===== config.mk =====
export PLATFORM = asap7
export DESIGN_NAME = hub75_slice_sequencer
export DESIGN_NICKNAME = d
export VERILOG_FILES = /design/src/rtl/hub75_slice_sequencer.sv
export SDC_FILE = /design/constraint.sdc
export NUM_CORES = 1
export LEC_CHECK = 0
export BUFFER_PORTS_ARGS = -buffer_cell BUFx2_ASAP7_75t_R
export CORE_MARGIN = 1
export CORE_UTILIZATION = 50
export CORNER = BC
export DETAILED_ROUTE_END_ITERATION = 7
export PLACE_DENSITY_LB_ADDON = 0.08
export REMOVE_ABC_BUFFERS = 1
export SYNTH_ARGS = -nofsm -noshare
export SYNTH_HDL_FRONTEND = slang
export SYNTH_SLANG_ARGS = --single-unit
export TNS_END_PERCENT = 10

===== constraint.sdc =====
# times in ps, capacitances in fF
create_clock -name clk_in -period 158 [get_ports clk_in]
set_input_delay 31.6 -clock clk_in [delete_from_list [all_inputs] [get_ports clk_in]]
set_output_delay 31.6 -clock clk_in [all_outputs]
set_load 3 [all_outputs]

===== src/rtl/hub75_slice_sequencer.sv =====
// HUB75 panel scan sequencer: for each theta slice, fetches and shifts every
// pixel of every scan row, then blanks, latches and shows that row.
`timescale 1ns/1ps

module hub75_slice_sequencer #(
  parameter int NUM_COLS    = 64,
  parameter int SCAN_RATE   = 32,
  parameter int SHOW_CYCLES = 16
) (
  input  logic                         clk_in,
  input  logic                         rst_in,
  input  logic                         slice_start,
  output logic                         pix_req,
  output logic [$clog2(SCAN_RATE)-1:0] pix_row,
  output logic [$clog2(NUM_COLS)-1:0]  pix_col,
  input  logic                         pix_valid,
  input  logic [2:0]                   pix_rgb0,
  input  logic [2:0]                   pix_rgb1,
  output logic [$clog2(SCAN_RATE)-1:0] hub75_addr,
  output logic [2:0]                   hub75_rgb0,
  output logic [2:0]                   hub75_rgb1,
  output logic                         hub75_clk,
  output logic                         hub75_latch,
  output logic                         hub75_OE,
  output logic                         busy,
  output logic                         overrun
);

  localparam int RW = $clog2(SCAN_RATE);
  localparam int CW = $clog2(NUM_COLS);
  localparam int SW = $clog2(SHOW_CYCLES + 1);
  localparam logic [RW-1:0] ROW_LAST  = RW'(SCAN_RATE - 1);
  localparam logic [CW-1:0] COL_LAST  = CW'(NUM_COLS - 1);
  localparam logic [SW-1:0] SHOW_LAST = SW'(SHOW_CYCLES - 1);

  typedef enum logic [2:0] {
    IDLE, FETCH, CLK_LO, CLK_HI, BLANK, LATCH, SHOW
  } state_t;

  state_t        state_q, state_d;
  logic [RW-1:0] row_q, row_d;
  logic [CW-1:0] col_q, col_d;
  logic [SW-1:0] show_q, show_d;
  logic          overrun_d;

  logic [RW-1:0] addr_q;
  logic [2:0]    rgb0_q, rgb1_q;
  logic          oe_q, latch_q, clk_q, req_q, busy_q, overrun_q;

  always_comb begin
    state_d   = state_q;
    row_d     = row_q;
    col_d     = col_q;
    show_d    = show_q;
    overrun_d = slice_start && (state_q != IDLE);
    case (state_q)
      IDLE: begin
        if (slice_start) begin
          row_d   = '0;
          col_d   = '0;
          state_d = FETCH;
        end
      end
      FETCH: begin
        if (pix_valid) state_d = CLK_LO;
      end
      CLK_LO: state_d = CLK_HI;
      CLK_HI: begin
        if (col_q == COL_LAST) begin
          col_d   = '0;
          state_d = BLANK;
        end else begin
          col_d   = col_q + 1'b1;
          state_d = FETCH;
        end
      end
      BLANK: state_d = LATCH;
      LATCH: begin
        show_d  = '0;
        state_d = SHOW;
      end
      SHOW: begin
        if (show_q == SHOW_LAST) begin
          show_d = '0;
          if (row_q == ROW_LAST) begin
            state_d = IDLE;
          end else begin
            row_d   = row_q + 1'b1;
            state_d = FETCH;
          end
        end else begin
          show_d = show_q + 1'b1;
        end
      end
      default: state_d = IDLE;
    endcase
  end

  // Panel strobes are decoded from the next state so every output is a flop
  // that lines up exactly with the state it belongs to.
  always_ff @(posedge clk_in or negedge rst_in) begin
    if (!rst_in) begin
      state_q   <= IDLE;
      row_q     <= '0;
      col_q     <= '0;
      show_q    <= '0;
      addr_q    <= '0;
      rgb0_q    <= '0;
      rgb1_q    <= '0;
      oe_q      <= 1'b1;
      latch_q   <= 1'b0;
      clk_q     <= 1'b0;
      req_q     <= 1'b0;
      busy_q    <= 1'b0;
      overrun_q <= 1'b0;
    end else begin
      state_q   <= state_d;
      row_q     <= row_d;
      col_q     <= col_d;
      show_q    <= show_d;
      oe_q      <= (state_d != SHOW);
      latch_q   <= (state_d == LATCH);
      clk_q     <= (state_d == CLK_HI);
      req_q     <= (state_d == FETCH);
      busy_q    <= (state_d != IDLE);
      overrun_q <= overrun_d;
      if (state_d == LATCH) addr_q <= row_q;
      if (state_q == FETCH && pix_valid) begin
        rgb0_q <= pix_rgb0;
        rgb1_q <= pix_rgb1;
      end
    end
  end

  assign pix_req     = req_q;
  assign pix_row     = row_q;
  assign pix_col     = col_q;
  assign hub75_addr  = addr_q;
  assign hub75_rgb0  = rgb0_q;
  assign hub75_rgb1  = rgb1_q;
  assign hub75_clk   = clk_q;
  assign hub75_latch = latch_q;
  assign hub75_OE    = oe_q;
  assign busy        = busy_q;
  assign overrun     = overrun_q;

endmodule


### Yosys cells after proc, flatten, opt, wreduce, memory -nomap -nowiden

Cells that the tools add are included.

| word-level totals | value |
|---|---|
| bits in registers | 36 |
| bits in latches | 0 |
| memory bits (writable) | 0 |
| bits in read-only memories | 0 |
| input port bits | 10 |
| output and inout port bits | 28 |
| logic and storage cells | 57 |
| memories kept | 0 |

| operators by class | value |
|---|---|
| add/sub/neg operators | 3 |
| $mul | 0 |
| divide/modulo/power cells | 0 |
| magnitude comparators | 0 |
| equal/unequal tests | 16 |
| shift-type cells | 0 |
| muxes and demuxes | 15 |
| bitwise logic cells | 0 |
| reductions and logical operators | 10 |

Operators with widths:

| cell | number |
|---|---|
| $pmux 3 s7 | 1 |
| $mux 5 | 4 |
| $pmux 5 s2 | 2 |
| $eq 3x3->1 const B | 4 |
| $mux 3 | 4 |
| $mux 6 | 2 |
| $pmux 6 s2 | 1 |
| $add 5x1->5 const B | 2 |
| $eq 3x2->1 const B | 3 |
| $add 6x1->6 const B | 1 |
| $eq 3x1->1 const B | 2 |
| $eq 6x6->1 const B | 1 |
| $ne 2x2->1 const B | 3 |
| $reduce_bool 2->1 | 3 |
| $reduce_bool 3->1 | 2 |
| $eq 5x4->1 const B | 1 |
| $eq 5x5->1 const B | 1 |
| $reduce_and 4->1 | 1 |
| $logic_not 3->1 | 1 |
| $ne 3x3->1 const B | 1 |
| $logic_and 1x1->1 | 2 |
| $reduce_and 2->1 | 1 |
| $mux 1 | 1 |

### Longest topological paths before layout

Gate-level depths: netlist of the first run.

| depth | value |
|---|---|
| word-level depth | 5 |
| depth in mapped cells | 7 |
| mapped depth without buffers | 5 |

### Worst setup path before layout of the first run

No wires, ideal clock.

| timing path | value |
|---|---|
| path type | register to register |
| start point | register row_q[2] (netlist: pix_row[2]) |
| end point | register row_q[4] (netlist: pix_row[4]) |
| library setup time | 14.7 ps |
| arrival | 161.1 ps |
| data required time | 143.3 ps |
| setup slack | -17.8 ps |
| stages on the path, launching flop included | 7 |
| buffers on the path | 1 |
| period minus slack after synthesis | 175.8 ps |
| path through | DFFASRHQNx1 -> OR5x1 -> AND4x1 -> OA22x2 -> BUFx3 -> NAND3x1 -> OA21x2 |

| between the ends | value |
|---|---|
| cells in the longest elaborated chain, start to end | 4 |
| elaborated cells on any way between the ends | 7 |
| classes of those cells | add/sub (1); eq/ne (2); mux (3); reduce/logical (1) |

Ends and longest elaborated chain:

| item | line | text |
|---|---|---|
| start, declared | 41 | `logic [RW-1:0] row_q, row_d;` |
| start signal, assigned | 118 | `row_q <= row_d;` |
| $add 5x1->5 | 88 | `row_d = row_q + 1'b1;` |
| $mux 5 | 85 | `if (row_q == ROW_LAST) begin` |
| $mux 5 | 83 | `if (show_q == SHOW_LAST) begin` |
| $pmux 5 s2 | 56 | `case (state_q)` |

Parallel ways exist; a longest one is shown, timed or not. The select of a mux whose other input is x is not followed.
A chain may end at the register's enable or synchronous reset.

### Final worst setup path of the first run

| timing path | value |
|---|---|
| start point | register row_q[3] (netlist: pix_row[3]) |
| end point | register row_q[4] (netlist: pix_row[4]) |

Same word-level chain as after synthesis.

==> flow_summary.toml, run 1 <==
[worst_setup_path]
slowest_stage = "DFFASRHQNx1"
critPathLaunchType = "flop"
worstSetupEndpointType = "flop"
crit_type = "reg -> reg"
crit_fanout = 5
path_cells = "OR5x1, AND4x1, OA22x2, NAND3x1, OA21x2"
max_stage_delay_ps = 46
r2r-start = "pix_row[3]"
r2r_slack_ps = -12
r2r-end = "pix_row[4]"
cp.required_ps = 188
arrival_ps = 200
ff2ff_path_depth = 5

[detailed_routing]
m3_length_um = 277
top_layer = "M5"
vias = 2102
drc_errors = 0
wl_m4_um = 38
drt-total-wl_um = 523
routedWlPerCell_um = 1.410
routed_via_density = 5.666
ant_nets = 0
wl_m2_um = 188
drt-pass1-iter-count = 2
drtIter0Drc = 11

[floorplan]
die_x_um = 9.354
core_um2 = 51.18
die_area_um2 = 87.50
die_h_um = 9.354
start_util = 0.5285
std_cell_rows = 26
io_pins = 38

[layout]
final_cell_mix = "BUFx3, BUFx2, DFFASRHQNx1, TIEHIx1, INVx1"
layout_commonest_cell = "BUFx3"
antenna_cells = 0
fin_nets = 328
final_core_util = 0.7536
fillers = 284
syn_to_final_growth_pct = 42.59
drive_above_1_share = 0.4514

[sta]
drv_slew = 0
fin_setup_tns_ps = -128.9
timing.hold.ws_ps = 3.090
period_needed_ps = 170.1
setup_viol = 26
fin_skew_ps = 3.454
clock.fmax_mhz = 5880
worstMarginPinSlew_ps = 55.21
rsz0062_at_grt = "yes"
finalCritPeriodShare = 1.076
setup_ws_ps = -12.06
hold_viol_final = 0
max_slew_margin = 0.8275

[pwr]
power_switching_mw = 0.4622
p_comb_frac = 0.474
seqPwrFrac = 0.312
internal_power_mw = 0.7483
power_mw = 1.211
ir_drop_mv = 6.177
pwr-share-clk = 0.213
p_per_area_mw_per_mm2 = 31390
switching_share = 0.3818
leakage_nw = 23.62

[yosys]
synth-seq-cells = 36
synth_async_sr_flop_share = 1.000
syn-instance-count = 197
synth_top_area_share = 0.5046
synth_cell_types = 30
yosysTopAreaCell = "DFFASRHQNx1"
synth_flop_cell = "DFFASRHQNx1"
avgSynthCellArea_um2 = 0.1373
yosysSeqAreaShare = 0.5046
netlist_top_cells_area = "DFFASRHQNx1, AO21x1, INVx1"
ys_warn_count = 1
synth_area_um2 = 27.05

[global_route]
track_usage = 0.07382
grt_pass1_wl_um = 833
overflow = 0
grt_max_degree = 18
grt_pass1_vias = 1925

[clock_tree]
clkSinkCount = 36
clockBufferDepth = 2
cts_tree = "built"
numCtsBuffers = 5
clkTransAtPathRegs_ps = 27
root_buffer = "BUFx2"
clk_latency_ps = 39
htree_levels = 2

[worst_hold_path]
holdPathStages = 2
hp-class = "in -> reg"
worstHoldStart = "slice_start"
whs_endpoint = "overrun"

[run]
drv_cap = 0

[run_status]
violations = "negative setup slack"
status = "finished, violations left"

[placed_design]
hpwlAfterDp_um = 388.3
port_buffers = 37
routabilityCongestion = 0.5324
==> per-layer routing <==
metal,vias to the layer above,track usage
M6,0,0
M2,1139,0.1503
M3,92,0.1559
M5,0,0.02643
M4,28,0.02672
M1,843,-
M7,-,0
==> kinds of logic after synthesis <==
group | count (synthesis) | share of synthesized area
AND/OR/NAND/NOR | 65 | 0.2248
other | 1 | 0.001617
AO/OA/AOI/OAI | 48 | 0.1801
buffers and inverters | 47 | 0.08895
flip-flops | 36 | 0.5046
==> worst max-delay path by stage <==
stage / from / endpoint / slack [ps] / depth (start not counted)
global route: state_q[2] / pix_row[4] / -14 / 5
floorplan: state_q[0] / pix_row[4] / -48 / 5
detailed placement: state_q[1] / pix_row[4] / -12 / 5
finish: pix_row[3] / pix_row[4] / -12 / 5
CTS: state_q[1] / pix_row[4] / -12 / 5
global placement: state_q[1] / pix_col[4] / -9 / 5
==> synth_stat cells, types with 2 or more instances <==
master / instances
OR3x1: 6
AND3x1: 11
AND2x2: 4
AO21x1: 21
OR4x2: 2
BUFx2: 3
INVx1: 38
BUFx3: 3
NOR2x1: 12
OAI21x1: 7
OAI22x1: 2
OA21x2: 14
DFFASRHQNx1: 36
AND4x1: 5
OR2x2: 9
NAND2x1: 10
==> stage by stage <==
stage / area, µm² / worst slack, ps / std cells
after floorplan: 27.98 / -47.51 / 225
after global placement: 35.55 / -9.468 / 351
after detailed placement: 35.55 / -11.58 / 351
after CTS: 37.75 / -11.66 / 364
after global routing: 38.56 / -14.22 / 371
final: 38.56 / -12.06 / 371
==> power by group through the flow <==
stage          Combinational (mW)  Sequential (mW)  Clock (mW)
6_report                    0.574            0.378       0.258
5_1_grt                     0.599            0.381       0.273
4_1_cts                     0.568            0.378       0.263
3_5_place_dp                0.540            0.387           0
3_3_place_gp                0.535            0.385           0
2_1_floorplan               0.325            0.409           0
==> sequential cells by signal, summed over array words and instances, names as in the netlist <==
name,flops
pix_row,5
state_q,3
hub75_OE,1
show_q,5
hub75_rgb1,3
pix_req,1
hub75_addr,5
hub75_rgb0,3
hub75_latch,1
overrun,1
pix_col,6
busy,1
hub75_clk,1
==> area by class of cell <==
type	instances	area, µm²	area share
flip-flops and latches	36	13.65	0.3539
multi-input cells	113	11.12	0.2885
repair buffers	86	7.727	0.2004
inverters	40	2.041	0.05293
tie cells	36	1.575	0.04083
well taps	52	1.516	0.03932
clock buffers	7	0.8311	0.02155
clock inverters	1	0.1021	0.002647
==> critical path, delay by kind of cell, from the launching register on <==
kind	cells	cell delay [ps]
simple gates	3	69
compound gates	2	44
flops	1	46
==> what timing repair did <==
item,CTS,global route
pin swaps,15,3
gates resized for setup,36,8
hold buffers,1,6
setup endpoints to repair,27,38
setup buffers,4,2
endpoints found under the hold margin,14,6
Note: power is estimated with default switching activity, not from simulation.
==> inputs of run 2 (changes only) <==
--- a/config.mk
+++ b/config.mk
@@ -5,9 +5,10 @@
 export SDC_FILE = /design/constraint.sdc
 export NUM_CORES = 1
 export LEC_CHECK = 0
+export ABC_AREA = 1
 export BUFFER_PORTS_ARGS = -buffer_cell BUFx2_ASAP7_75t_R
 export CORE_MARGIN = 1
-export CORE_UTILIZATION = 50
+export CORE_UTILIZATION = 51
 export CORNER = BC
 export DETAILED_ROUTE_END_ITERATION = 7
 export PLACE_DENSITY_LB_ADDON = 0.08
==> flow_summary.toml, run 2 <==
[detailed_routing]
vias = 2049
drt-total-wl_um = 507
drt-pass1-iter-count = 2
ant_nets = 0
drtIter0Drc = 43
drc_errors = 0
routed_via_density = 5.406
m3_length_um = 247
routedWlPerCell_um = 1.338
wl_m2_um = 201
wl_m4_um = 37
top_layer = "M5"

[clock_tree]
clk_latency_ps = 39
numCtsBuffers = 5
htree_levels = 2
clockBufferDepth = 2
clkSinkCount = 36
cts_tree = "built"
clkTransAtPathRegs_ps = 26
root_buffer = "BUFx2"

[global_route]
grt_max_degree = 20
grt_pass1_vias = 2044
overflow = 0
grt_pass1_wl_um = 877
track_usage = 0.07499

[layout]
antenna_cells = 0
drive_above_1_share = 0.4123
syn_to_final_growth_pct = 38.59
fillers = 312
multi_input_area_um2 = 13.60
final_cell_mix = "BUFx2, DFFASRHQNx1, TIEHIx1"
largest_reg_flops = 6
layout_commonest_cell = "BUFx2"
regArea_um2 = 13.65
stdcell_count = 379
final_core_util = 0.7468
fin_nets = 334

[floorplan]
std_cell_rows = 27
start_util = 0.5389
io_pins = 38
die_area_um2 = 92.76
die_x_um = 9.631
core_um2 = 55.11
die_h_um = 9.631

[sta]
clock.fmax_mhz = 5794
period_needed_ps = 172.6
setup_viol = 28
worstMarginPinSlew_ps = 67.93
fin_skew_ps = 3.665
setup_ws_ps = -14.60
fin_setup_tns_ps = -181.5
max_slew_margin = 0.7877
rsz0062_at_grt = "yes"
finalCritPeriodShare = 1.092
hold_viol_final = 0
drv_slew = 0

[run]
drv_cap = 0

[yosys]
yosys-top-cells-count = "DFFASRHQNx1, INVx1, NAND2x1, NOR2x1, AO21x1"
yosysTopAreaCell = "DFFASRHQNx1"
synth_area_um2 = 29.70
synth_async_sr_flop_share = 1.000
syn-instance-count = 204
synth-seq-cells = 36
ys_warn_count = 1
synth_cell_types = 34
yosysSeqAreaShare = 0.4595
synth_top_area_share = 0.4595
avgSynthCellArea_um2 = 0.1456
netlist_top_cells_area = "DFFASRHQNx1, NAND2x1, INVx1"
synth_flop_cell = "DFFASRHQNx1"

[run_status]
status = "finished, violations left"
violations = "negative setup slack"

[worst_setup_path]
path_cells = "BUFx6f, INVx5, NOR3x2, AND2x6, AOI21x1, NAND2x1, NAND2x1"
crit_fanout = 7
critPathLaunchType = "flop"
arrival_ps = 198
crit_path_start = "state_q[0]"
crit_type = "reg -> reg"
cp.required_ps = 184
crit_top_cell = "NAND2x1"
max_stage_delay_ps = 46
r2r-start = "state_q[0]"
slowest_stage = "DFFASRHQNx1"
crit_buf_inv = 2
cp_top_family = "simple AND/OR/NAND/NOR gates"
worstSetupEndpointType = "flop"

[pwr]
p_per_area_mw_per_mm2 = 30070
ir_drop_mv = 7.970
leakage_nw = 24.57

[worst_hold_path]
hp-class = "in -> async"

[placed_design]
place_ws_ps = -11.40
hpwlAfterDp_um = 381.8
place_inst = 361
routabilityCongestion = 0.5202
port_buffers = 37
-- run 2: worst register-to-register path: cells and delay by family, from the launching register on --
family | cells | stage delay (ps)
AOI/OAI and AO/OA | 1 | 23
buffers and inverters | 2 | 26
DFF | 1 | 46
and+or+nand+nor | 4 | 65
-- run 2: final cells by class --
class                      count  area share
clock buffer                   7     0.01629
clock inverter                 1    0.001771
inverter                      42     0.05384
multi-input combinational    120      0.3305
sequential                    36      0.3316
tap                           54     0.03826
tie                           36     0.03826
timing repair buffer          83      0.1895
-- run 2: layer usage --
| layer | track usage | vias to the layer above |
|---|---|---|
| M7 | 0 | - |
| M6 | 0 | 0 |
| M5 | 0.02318 | 0 |
| M4 | 0.03081 | 24 |
| M3 | 0.1519 | 77 |
| M2 | 0.1606 | 1113 |
| M1 | - | 835 |
-- run 2: cell families (layout without fill, tap and decap cells) --
kind of cell	Yosys count	in the layout	synth area share
compound gates	42	42	0.1566
xor+xnor	3	3	0.01620
buf+inv	47	133	0.08984
flops	36	36	0.4595
other cells	1	36	0.001473
simple gates	75	75	0.2764
-- run 2: per-stage QoR --
| step | hold WS (ps) | cell area (µm²) | power (mW) |
|---|---|---|---|
| floorplan | 5.808 | 30.59 | 0.7928 |
| global placement | 40.42 | 38.30 | 0.9766 |
| detailed placement | 41.01 | 38.30 | 0.9799 |
| CTS | 1.517 | 40.59 | 1.227 |
| global route | 6.849 | 41.16 | 1.283 |
| finish | 7.785 | 41.16 | 1.238 |
-- run 2: power breakdown --
part	switching, mW	total [mW]	internal (mW)
sequential	0.0271	0.367	0.340
combinational	0.360	0.653	0.293
clock	0.121	0.218	0.0970
-- run 2: final timing paths --
path | to | depth (start not counted) | slack (ps)
setup reg to reg | pix_row[1] | 7 | -15
min in group clk_in | hub75_rgb0[2] | 3 | 11
hold / removal | hub75_addr[4] | 2 | 8
max in group asynchronous | state_q[1] | 3 | 101
hold reg to reg | show_q[3] | 1 | 41
setup / recovery | pix_row[1] | 7 | -15
-- run 2: what timing repair did --
item	4_1_cts	5_1_grt
endpoints found under the hold margin	17	1
gates resized for setup	27	12
pin swaps	8	6
hold buffers	1	1
endpoints found under the setup margin	32	35
setup buffers	8	0
